[src/rtl/dpr_read_streamer.sv]
// dpr_read_streamer
// Read-side sequencer for one port of a dual-port RAM. It takes a (base, len)
// command, issues consecutive read addresses, absorbs the one-cycle registered
// RAM read latency, and presents the words as a valid/ready stream through a
// 4-entry FIFO. A credit check on issued reads keeps the FIFO from overflowing.
module dpr_read_streamer #(
  parameter int DATA_WIDTH = 8,
  parameter int ADDR_WIDTH = 8
) (
  input  logic                  clk,
  input  logic                  rst,
  input  logic                  start,
  input  logic [ADDR_WIDTH-1:0] base_addr,
  input  logic [ADDR_WIDTH:0]   len,
  output logic                  busy,
  output logic                  done,
  output logic [ADDR_WIDTH-1:0] ram_addr,
  output logic                  ram_we,
  input  logic [DATA_WIDTH-1:0] ram_q,
  output logic [DATA_WIDTH-1:0] out_data,
  output logic                  out_valid,
  input  logic                  out_ready
);

  typedef enum logic [1:0] {IDLE, RUN, DRAIN} state_t;

  localparam logic [ADDR_WIDTH-1:0] ADDR_ONE = ADDR_WIDTH'(1);
  localparam logic [ADDR_WIDTH:0]   REM_ZERO = '0;
  localparam logic [ADDR_WIDTH:0]   REM_ONE  = (ADDR_WIDTH + 1)'(1);
  localparam int                    FIFO_DEPTH = 4;

  state_t state, state_next;

  logic [ADDR_WIDTH-1:0] addr;       // next address to issue
  logic [ADDR_WIDTH:0]   remaining;  // reads still to issue
  logic                  addr_v;     // a read address is on ram_addr this cycle
  logic                  q_v;        // ram_q carries a requested word this cycle
  logic                  zero_done;  // done pulse for a zero-length command

  logic [DATA_WIDTH-1:0] fifo_mem [FIFO_DEPTH];
  logic [1:0]            wr_ptr, rd_ptr;
  logic [2:0]            fifo_count;

  logic       accept, issue, push, pop;
  logic [2:0] outstanding;

  assign ram_we    = 1'b0;
  assign out_valid = (fifo_count != 3'd0);
  assign out_data  = out_valid ? fifo_mem[rd_ptr] : '0;
  assign busy      = (state != IDLE);
  assign push      = q_v;
  assign pop       = out_valid && out_ready;
  // Words buffered plus reads still travelling through the RAM pipeline.
  assign outstanding = fifo_count + 3'(addr_v) + 3'(q_v);

  // State register.
  always_ff @(posedge clk) begin
    // NOTE: sequential state uses non-blocking assignments so every register
    // samples pre-edge values regardless of block ordering.
    if (rst) state <= IDLE;
    else     state <= state_next;
  end

  // Next-state, issue and completion decode.
  always_comb begin
    // NOTE: every output of this block gets a default first; a path that
    // leaves one unassigned would infer a latch.
    state_next = state;
    accept     = 1'b0;
    issue      = 1'b0;
    done       = zero_done;
    case (state)
      IDLE: begin
        // The first read is issued on the accepting edge, so ram_addr shows
        // base_addr in the very next cycle.
        if (start && (len != REM_ZERO)) begin
          accept     = 1'b1;
          state_next = RUN;
        end
      end
      RUN: begin
        if (remaining == REM_ZERO) begin
          state_next = DRAIN;
        end else if (outstanding < 3'(FIFO_DEPTH)) begin
          issue = 1'b1;
          if (remaining == REM_ONE) state_next = DRAIN;
        end
      end
      DRAIN: begin
        if ((fifo_count == 3'd0) && !addr_v && !q_v) begin
          done       = 1'b1;
          state_next = IDLE;
        end
      end
      default: state_next = IDLE;
    endcase
  end

  // Address generator, read pipeline tracking and zero-length done.
  always_ff @(posedge clk) begin
    if (rst) begin
      ram_addr  <= '0;
      addr      <= '0;
      remaining <= '0;
      addr_v    <= 1'b0;
      q_v       <= 1'b0;
      zero_done <= 1'b0;
    end else begin
      zero_done <= (state == IDLE) && start && (len == REM_ZERO);
      addr_v    <= accept || issue;
      q_v       <= addr_v;
      if (accept) begin
        ram_addr  <= base_addr;
        addr      <= base_addr + ADDR_ONE;
        remaining <= len - REM_ONE;
      end else if (issue) begin
        ram_addr  <= addr;
        addr      <= addr + ADDR_ONE;
        remaining <= remaining - REM_ONE;
      end
    end
  end

  // FIFO pointers and occupancy; push and pop together leave the count alone.
  always_ff @(posedge clk) begin
    if (rst) begin
      wr_ptr     <= '0;
      rd_ptr     <= '0;
      fifo_count <= '0;
    end else begin
      if (push) wr_ptr <= wr_ptr + 2'd1;
      if (pop)  rd_ptr <= rd_ptr + 2'd1;
      case ({push, pop})
        2'b10:   fifo_count <= fifo_count + 3'd1;
        2'b01:   fifo_count <= fifo_count - 3'd1;
        default: fifo_count <= fifo_count;
      endcase
    end
  end

  // FIFO storage.
  always_ff @(posedge clk) begin
    // NOTE: storage is not reset; the count gates out_valid and out_data, so
    // stale entries are never visible.
    if (push) fifo_mem[wr_ptr] <= ram_q;
  end

endmodule

[config.mk]
export PLATFORM = ihp-sg13g2
export DESIGN_NAME = dpr_read_streamer
export DESIGN_NICKNAME = d
export VERILOG_FILES = /design/src/rtl/dpr_read_streamer.sv
export SDC_FILE = /design/constraint.sdc
export NUM_CORES = 1
export LEC_CHECK = 0
export ABC_CLOCK_PERIOD_IN_PS = 1480
export BUFFER_PORTS_ARGS = -buffer_cell sg13g2_buf_4
export CORE_MARGIN = 20
export CORE_UTILIZATION = 30
export CTS_BUF_LIST = sg13g2_buf_8
export CTS_CLUSTER_SIZE = 5
export DETAILED_ROUTE_END_ITERATION = 8
export PLACE_DENSITY = 0.53
export SLEW_MARGIN = 20
export SYNTH_ARGS = -nofsm -noshare
export SYNTH_HDL_FRONTEND = slang
export SYNTH_SLANG_ARGS = --single-unit
export TNS_END_PERCENT = 5
[constraint.sdc]
create_clock -name clk -period 1.48 [get_ports clk]
set_input_delay 0.148 -clock clk [delete_from_list [all_inputs] [get_ports clk]]
set_output_delay 0.148 -clock clk [all_outputs]
set_load 0.02 [all_outputs]
==> results of run 1 <==
## state kept, by name, summed over array words and instances (netlist names), named ones only
signal,cells
push,1
addr,8
ram_addr,8
fifo_count,3
fifo_mem,32
wr_ptr,2
remaining,9
rd_ptr,2
zero_done,1
state,2
addr_v,1
## repair_timing
action | 4_1_cts | 5_1_grt
endpoints found under the hold margin | 0 | 0
setup buffers | 0 | 0
setup endpoints to repair | 0 | 8
gates resized for setup | 0 | 2
## per-layer routing
layer | up-vias | routed length (µm) | track usage (%)
Metal1 | 1585 | - | -
Metal2 | 1288 | 6670 | 11.6
Metal4 | 0 | 78 | 0
Metal3 | 18 | 5520 | 7.84
Metal5 | - | 0 | 0
## worst min path at each step
stage | slack (ns) | from | to | cells after the start
floorplan | 0.21 | len[8] | zero_done$_SDFF_PP0_ | 1
global placement | 0.29 | addr_v$_SDFF_PP0_ | push$_SDFF_PP0_ | 1
detailed placement | 0.29 | addr_v$_SDFF_PP0_ | push$_SDFF_PP0_ | 1
CTS | 0.06 | rst | remaining[8]$_SDFFE_PP0P_ | 2
global route | 0.06 | rst | remaining[8]$_SDFFE_PP0P_ | 2
finish | 0.07 | rst | remaining[8]$_SDFFE_PP0P_ | 2
## cell usage after synthesis, drive strengths merged
cell,count
and4,2
mux4,8
mux2,34
a221oi,4
nor2b,15
inv,11
a21o,11
nand2,12
a22oi,1
xor2,16
dfrbpq,71
nand2b,3
nor4,3
tielo,1
buf,20
nor2,23
or2,2
nand3,14
nor3,16
tiehi,1
or4,2
and2,5
nand3b,2
nand4,6
and3,5
o21ai,32
a21oi,28
xnor2,10
or3,2
## metrics by stage
step,util (%),std cells,TNS (ns),hold slack (ns)
floorplan,-,430,0,0.209
global placement,36.6,493,0,0.294
detailed placement,36.6,493,0,0.295
CTS,38.7,519,0,0.0619
global route,38.7,519,-0.0285,0.0581
finish,38.7,519,0,0.0734
## power groups by stage
stage          clock network (µW)  logic (µW)  registers, µW
2_1_floorplan                   0         627           3120
3_3_place_gp                    0         927           3130
3_5_place_dp                    0         933           3130
4_1_cts                      1440         938           3110
5_1_grt                      1520        1020           3140
6_report                     1400         925           3110
## cell type report
class	instances	area, µm²
repair buffers	83	989
tie cells	72	523
multi-input cells	256	3100
inverters	11	59.9
clock buffers	17	401
fillers	1394	13600
clock inverters	9	49.0
flip-flops and latches	71	3480
## logic make-up (layout without fill, tap and decap cells)
family                    Yosys count  count (layout)
AOI/OAI and AO/OA                  76              76
xor gates and xnor gates           26              26
buffers and inverters              31             120
DFF                                71              71
muxes                              42              42
other                               2              72
and+or+nand+nor                   112             112
## cell usage in the layout, fill, tap and decap left out, types with 14 or more instances in the layout
cell      count
dfrbpq_1     71
tiehi        71
buf_4        47
mux2_1       33
o21ai_1      32
a21oi_1      28
buf_1        27
nor2_1       23
inv_1        20
buf_8        19
xor2_1       16
nor2b_1      14
nor3_1       14
nand3_1      14
==> flow_summary.ini, run 1 <==
[power_and_ir_drop]
pwr-share-clk_pct = 25.7
comb_power_share_pct = 17.0
finalPower_uw = 5430
power.density_nw_per_um2 = 632
power_frac_seq_pct = 57.2
netSwitchingFraction_pct = 19.8
p_leak_uw = 0.897
p_int_uw = 4360
vdd_drop_max_v = 0.00603
switching_power_uw = 1070

[floorplan]
die_h_um = 191
n_tap_cell = 0
io-pin-count = 49
initial_core_util_pct = 30.8
fp.dieW_um = 191
row_count = 39
design.core.area_um2 = 22200
die-area_um2 = 36500

[yosys]
yosys.area_share.simple_pct = 15.2
synth_warnings = 1
syn_inst = 360
synth_cell_types = 34
muxShareOfSynthArea_pct = 13.5
seq_area_frac_synth_pct = 50.9
synth_top_area_share_pct = 50.9
syn_avg_cell_area_um2 = 19.0
synth_comb_area_leader = simple AND/OR/NAND/NOR gates
synth_xor_area_share_pct = 5.52
syn_area_um2 = 6840
synthTopCellsByArea = dfrbpq_1, mux2_1, mux4_1
synth-seq-cells = 71
synth-compound-area-share_pct = 11.0
yosys.area.top_type = dfrbpq_1

[grt]
overflow = 0
antenna_found_initial = 0
track_usage_pct = 4.75
grt_pass1_vias = 3092
grt_max_degree = 17
grt_pass1_wl_um = 19700

[critical_path]
crit_family = buffers and inverters
cp_slowest_stage_delay_ns = 0.21
cp_data_arrival_time_ns = 1.24
r2r_cells = 8
r2r-start = addr_v$_SDFF_PP0_
worstSetupPathType = reg2out
path_max_fanout = 7
cp-start-kind = flip-flop
crit_start = fifo_count[2]$_SDFFE_PP0P_
required_ns = 1.33
worst-path-buf-inv = 3
cp_num_cells = 6
crit_path_top_delay_cell = dfrbpq_1
crit_path_end_kind = primary output
crit_chain = buf_1, nor3_2, inv_1, nor3_1, a21o_1, buf_4
r2r_setup_slack_ns = 0.15
reg2reg_to = ram_addr[2]$_SDFFE_PP0P_
endpoint = done

[timing]
fin_skew_ns = 0.00755
timing_hold_violations_final = 0
setup_viol = 0
relSlewSlack_pct = 88.5
rsz0062_at_grt = yes
tightest_slew_ns = 0.288
min_period_ns = 1.39
drv_fanout = 1
fmax_mhz = 718
period_share_pct = 94.1
fin_ws_ns = 0.0871
drv_slew = 0

[placement]
numPortBuffers = 47
place_worst_setup_slack_ns = 0.0759
dpl_cell_area_um2 = 8140
hpwl_um = 9460
gp_congestion = 0.517

[route]
drt_iter0_drc = 85
drt_pass1_iterations = 4
via_count = 2891
drcViolationCount = 0
drt-vias-per-instance = 5.57
final_antenna_net_count = 0
wirelength_um = 12300
wl_per_cell_um = 23.6

[worst_hold_path]
hold_path.class = in2reg

[clocking]
cts.clk_slew.worst_paths_ns = 0.03
htreeDepth = 4
holdBufCountCts = 0
numCtsBuffers = 17
clock_latency_ns = 0.23
root_buffer = buf_8
cts_tree = done
cts_sinks = 71
clk_path_buf_depth = 2

[flow_run]
cap_violations = 0

[layout]
drive_gt1_share_pct = 14.8
diodes = 0
num-nets-final = 541
area_growth_syn_to_layout_pct = 25.7
fin_area_um2 = 8590

[outcome]
violations = max-fanout violations
run_status = complete, but fails checks
Power figures use the tool's default switching activity.
==> inputs of run 2 (changes only) <==
==> constraint.sdc (replaced) <==
create_clock -name clk -period 1.48 [get_ports clk]
set_input_delay 0.296 -clock clk [delete_from_list [all_inputs] [get_ports clk]]
set_output_delay 0.296 -clock clk [all_outputs]
set_load 0.02 [all_outputs]
==> run 2 against run 1 <==
The run still ends with max-fanout violations unresolved. Worst hold slack gained 0.16 ns. Combinational power shrank 0.6%. Register-to-register slack is essentially flat. Global-route usage grew 0.12 points. Flip-flop and latch count is the same. Sequential share of layout area is essentially flat. Non-clock buffer count grew 1. Worst setup slack lost 0.019 ns. Design area is essentially flat. Count of clock-buffer cells in the layout is the same. Clock power is essentially flat. Critical endpoint unchanged. Highest routed layer unchanged.
==> flow_summary.ini, run 2 (synthesis results as in run 1) <==
[route]
drt_pass1_iterations = 4
wirelength_um = 12500
drt_iter0_drc = 78
drt-vias-per-instance = 5.52
dr_wl_metal4_um = 45
wl_metal3_um = 5520
wl_metal2_um = 6970
wl_per_cell_um = 24.1
via_count = 2869
drcViolationCount = 0
final_antenna_net_count = 0

[timing]
tightest_slew_ns = 0.308
setup_viol = 0
whs_ns = 0.230
period_share_pct = 95.4
drv_fanout = 1
fin_skew_ns = 0.00441
relSlewSlack_pct = 87.7
timing_hold_violations_final = 0
min_period_ns = 1.41
fmax_mhz = 708
drv_slew = 0
rsz0062_at_grt = yes

[floorplan]
n_tap_cell = 0
fp.dieW_um = 191
io-pin-count = 49
die_h_um = 191
design.core.area_um2 = 22200
die-area_um2 = 36500
initial_core_util_pct = 30.8
row_count = 39

[worst_hold_path]
worstHoldStart = len[8]
holdPathEnd = zero_done$_SDFF_PP0_
hold_path.class = in2reg
hold_depth = 2

[critical_path]
crit_chain = buf_1, nor3_2, inv_1, nor3_2, a21o_1, buf_4
worstSetupPathType = reg2out
crit_path_top_delay_cell = dfrbpq_1
cp-start-kind = flip-flop
worst-path-buf-inv = 3
r2r_setup_slack_ns = 0.16
r2r-start = remaining[0]$_SDFFE_PP0P_
required_ns = 1.18
crit_family = buffers and inverters
path_max_fanout = 5
cp_slowest_stage_delay_ns = 0.19
crit_path_end_kind = primary output
r2r_cells = 6
cp_common_cell = nor3_2
cp_data_arrival_time_ns = 1.12
reg2reg_to = addr[6]$_SDFFE_PP0P_

[placement]
dpl_cell_area_um2 = 8140
place_inst = 494
gp_congestion = 0.511
hpwl_um = 9660
numPortBuffers = 47

[layout]
largest_register_ffs = 32
num-nets-final = 542
area_growth_syn_to_layout_pct = 25.8
fin_area_um2 = 8600
fillers = 1401
final_cell_mix = dfrbpq_1, tiehi, buf_4
diodes = 0
regMostFlops = fifo_mem
fin_util_pct = 38.7
drive_gt1_share_pct = 15.2
finalNonFillerCells = 520
reg_top3 = fifo_mem x32, remaining x9

[power_and_ir_drop]
p_leak_uw = 0.896
vdd_drop_max_v = 0.00793
power_frac_seq_pct = 57.4
netSwitchingFraction_pct = 19.7
switching_power_uw = 1070
power.density_nw_per_um2 = 630
comb_power_share_pct = 16.9
pwr-share-clk_pct = 25.6
p_int_uw = 4350

[clocking]
numCtsBuffers = 17
root_buffer = buf_8
htreeDepth = 4
clk_path_buf_depth = 2
holdBufCountCts = 0
cts.clk_slew.worst_paths_ns = 0.03
cts_tree = done
cts_sinks = 71
clock_latency_ns = 0.22

[outcome]
run_status = complete, but fails checks
violations = max-fanout violations

[grt]
overflow = 0
grt_pass1_vias = 3128
grt_max_degree = 17
track_usage_pct = 4.87
antenna_found_initial = 0
grt_pass1_wl_um = 20000

[flow_run]
cap_violations = 0
==> run 2: power groups by stage <==
stage	registers [µW]	clock network [µW]	logic, µW
2_1_floorplan	3120	0	627
3_3_place_gp	3130	0	920
3_5_place_dp	3140	0	921
4_1_cts	3120	1430	933
5_1_grt	3140	1510	1010
6_report	3110	1390	919
==> run 2: stage by stage <==
| step | total power (µW) | setup TNS, ns | setup slack [ns] |
|---|---|---|---|
| 3_5_place_dp | 4060 | 0 | 0.0551 |
| 5_1_grt | 5660 | -0.0839 | -0.0433 |
| 6_report | 5420 | 0 | 0.0681 |
| 2_1_floorplan | 3740 | 0 | 0.175 |
| 3_3_place_gp | 4050 | 0 | 0.0854 |
| 4_1_cts | 5480 | 0 | 0.0330 |
==> run 2: worst max path at each step <==
stage	start	endpoint	slack, ns	depth (start not counted)
3_5_place_dp	len[0]	addr[6]$_SDFFE_PP0P_	0.06	8
6_report	fifo_count[0]$_SDFFE_PP0P_	done	0.07	6
3_3_place_gp	len[0]	addr[5]$_SDFFE_PP0P_	0.09	8
5_1_grt	fifo_count[0]$_SDFFE_PP0P_	done	-0.04	6
4_1_cts	fifo_count[0]$_SDFFE_PP0P_	done	0.03	6
2_1_floorplan	len[0]	remaining[8]$_SDFFE_PP0P_	0.17	7
==> run 2: repair_timing <==
action | in CTS | in global routing
setup buffers | 0 | 0
resized for setup | 1 | 1
setup endpoints to repair | 1 | 11
==> run 2: final cells by class <==
cell class	count	area, µm²	area share, %
flip-flops and latches	71	3480	40.4
clock buffers	17	401	4.66
multi-input cells	256	3100	36.1
clock inverters	9	49.0	0.570
repair buffers	84	989	11.5
inverters	11	59.9	0.696
tie cells	72	523	6.07
==> run 2: layer usage <==
metal   vias to the layer above  global-route usage [%]  share of wire, %
Metal5                        -                       0                 0
Metal4                        0                       0              0.36
Metal3                       16                    7.84                44
Metal2                     1265                    12.1                56
Metal1                     1588                       -                 -
==> inputs of run 3 (changes only) <==
CELL_PAD_IN_SITES_DETAIL_PLACEMENT = 0   (was unset)
CELL_PAD_IN_SITES_GLOBAL_PLACEMENT = 2   (was unset)
PLACE_DENSITY = 0.69   (was 0.53)
==> run 3 against run 2 <==
The flow still finishes with violations (max-fanout violations). Critical path depth fell by 2. Critical endpoint is now out_data[2]. Count of clock-buffer cells in the layout did not move. Die area did not move. Flip-flop and latch count did not move. Total power rose by 0.56%. Wire length rose by 1.5%.
==> flow_summary.ini, run 3 (synthesis results as in run 1) <==
[power_and_ir_drop]
vdd_drop_max_v = 0.00461
p_leak_uw = 0.891
power.density_nw_per_um2 = 630

[timing]
relSlewSlack_pct = 88.5
timing_hold_violations_final = 0
setup_viol = 0
rsz0062_at_grt = yes
drv_slew = 0
fin_skew_ns = 0.00379
fmax_mhz = 730
fin_ws_ns = 0.111
drv_fanout = 1
period_share_pct = 92.5
tightest_slew_ns = 0.289
min_period_ns = 1.37

[floorplan]
n_tap_cell = 0
die-area_um2 = 36500
design.core.area_um2 = 22200
io-pin-count = 49
row_count = 39
initial_core_util_pct = 30.8
die_h_um = 191
fp.dieW_um = 191

[grt]
antenna_found_initial = 0
overflow = 0
grt_pass1_vias = 3183
track_usage_pct = 4.96
grt_max_degree = 17
grt_pass1_wl_um = 20400

[critical_path]
reg2reg_to = addr[4]$_SDFFE_PP0P_
worstSetupPathType = reg2out
crit_path_end_kind = primary output
r2r_cells = 6
r2r_setup_slack_ns = 0.14
cp-start-kind = flip-flop
cp_data_arrival_time_ns = 1.07
required_ns = 1.18
path_max_fanout = 8
r2r-start = addr_v$_SDFF_PP0_

[clocking]
cts_tree = done
numCtsBuffers = 17
cts_sinks = 71
clock_latency_ns = 0.22
clk_path_buf_depth = 2
cts.clk_slew.worst_paths_ns = 0.03
htreeDepth = 4
root_buffer = buf_8

[layout]
regMostFlops = fifo_mem
fillers = 1412
diodes = 0
drive_gt1_share_pct = 16.7
largest_register_ffs = 32
fin_area_um2 = 8650
reg_top3 = fifo_mem x32, remaining x9
area_growth_syn_to_layout_pct = 26.6
num-nets-final = 544
final_cell_mix = dfrbpq_1, tiehi, buf_4

[route]
drt_iter0_drc = 113
final_antenna_net_count = 0
drt-vias-per-instance = 5.54
drcViolationCount = 0
wl_per_cell_um = 24.4
wl_metal3_um = 5670
drt_pass1_iterations = 4
via_count = 2891
dr_wl_metal4_um = 47
wl_metal2_um = 7010
wirelength_um = 12700

[placement]
hpwl_um = 9830
gp_congestion = 0.513
dpl_cell_area_um2 = 8150
place_worst_setup_slack_ns = 0.0299
numPortBuffers = 47

[outcome]
violations = max-fanout violations
run_status = complete, but fails checks

[worst_hold_path]
worstHoldStart = len[8]
hold_path.class = in2reg
hold_depth = 2
holdPathEnd = zero_done$_SDFF_PP0_

[flow_run]
cap_violations = 0
## run 3: cell types whose count changed in the layout (fill, tap and decap cells not counted)
cell | previous run | this run
buf_1 | 27 | 23
buf_2 | 8 | 13
buf_8 | 18 | 19
inv_1 | 20 | 19
inv_2 | 0 | 1
nor4_1 | 3 | 2
nor4_2 | 0 | 1
## run 3: final cells by class
cell class / count / area (µm²) / area share (%)
multi-input combinational: 256 / 3110 / 36.0
timing repair buffer: 86 / 1030 / 11.9
sequential: 71 / 3480 / 40.2
tie: 72 / 523 / 6.04
clock buffer: 17 / 401 / 4.63
inverter: 11 / 61.7 / 0.713
clock inverter: 9 / 49.0 / 0.566
## run 3: critical path, stage by stage (launching register included)
cell and delay, ns:
dfrbpq_1 0.17, buf_2 0.21, mux4_1 0.29, nor2b_1 0.08, buf_4 0.10
## run 3: how the worst max path moves through the flow
stage | slack, ns | start | end | cells past startpoint
after floorplan | 0.17 | len[0] | remaining[8]$_SDFFE_PP0P_ | 7
after global placement | 0.05 | len[0] | remaining[2]$_SDFFE_PP0P_ | 8
after CTS | 0.01 | fifo_count[0]$_SDFFE_PP0P_ | done | 6
after detailed placement | 0.03 | len[0] | remaining[3]$_SDFFE_PP0P_ | 8
final | 0.11 | flip-flop | out_data[2] | 4
after global routing | -0.02 | fifo_count[1]$_SDFFE_PP0P_ | done | 6
## run 3: metal layers
metal | vias to the layer above | part of all wire, % | global-route usage (%)
Metal5 | - | 0 | 0
Metal4 | 0 | 0.37 | 0
Metal3 | 14 | 45 | 8.04
Metal2 | 1288 | 55 | 12.3
Metal1 | 1589 | - | -
## run 3: per-stage QoR
step                hold slack, ns  TNS, ns  cells  utilization [%]  total power, µW
global placement             0.291        0    492             36.7             4070
finish                       0.224        0    522             39.0             5450
detailed placement           0.293        0    492             36.7             4070
floorplan                    0.280        0    430                -             3740
global route                 0.210  -0.0150    522             39.0             5690
CTS                          0.214        0    518             38.7             5490
## run 3: what timing repair did
item                       4_1_cts  5_1_grt
pin swaps                        0        3
hold buffers                     0        0
setup buffers                    0        4
gates resized for setup          1        5
setup endpoints to repair        1        9
## run 3: where the power goes
group,switching [µW],internal (µW)
Sequential,116,2990
Combinational,426,524
Clock,542,853
Total,1080,4370
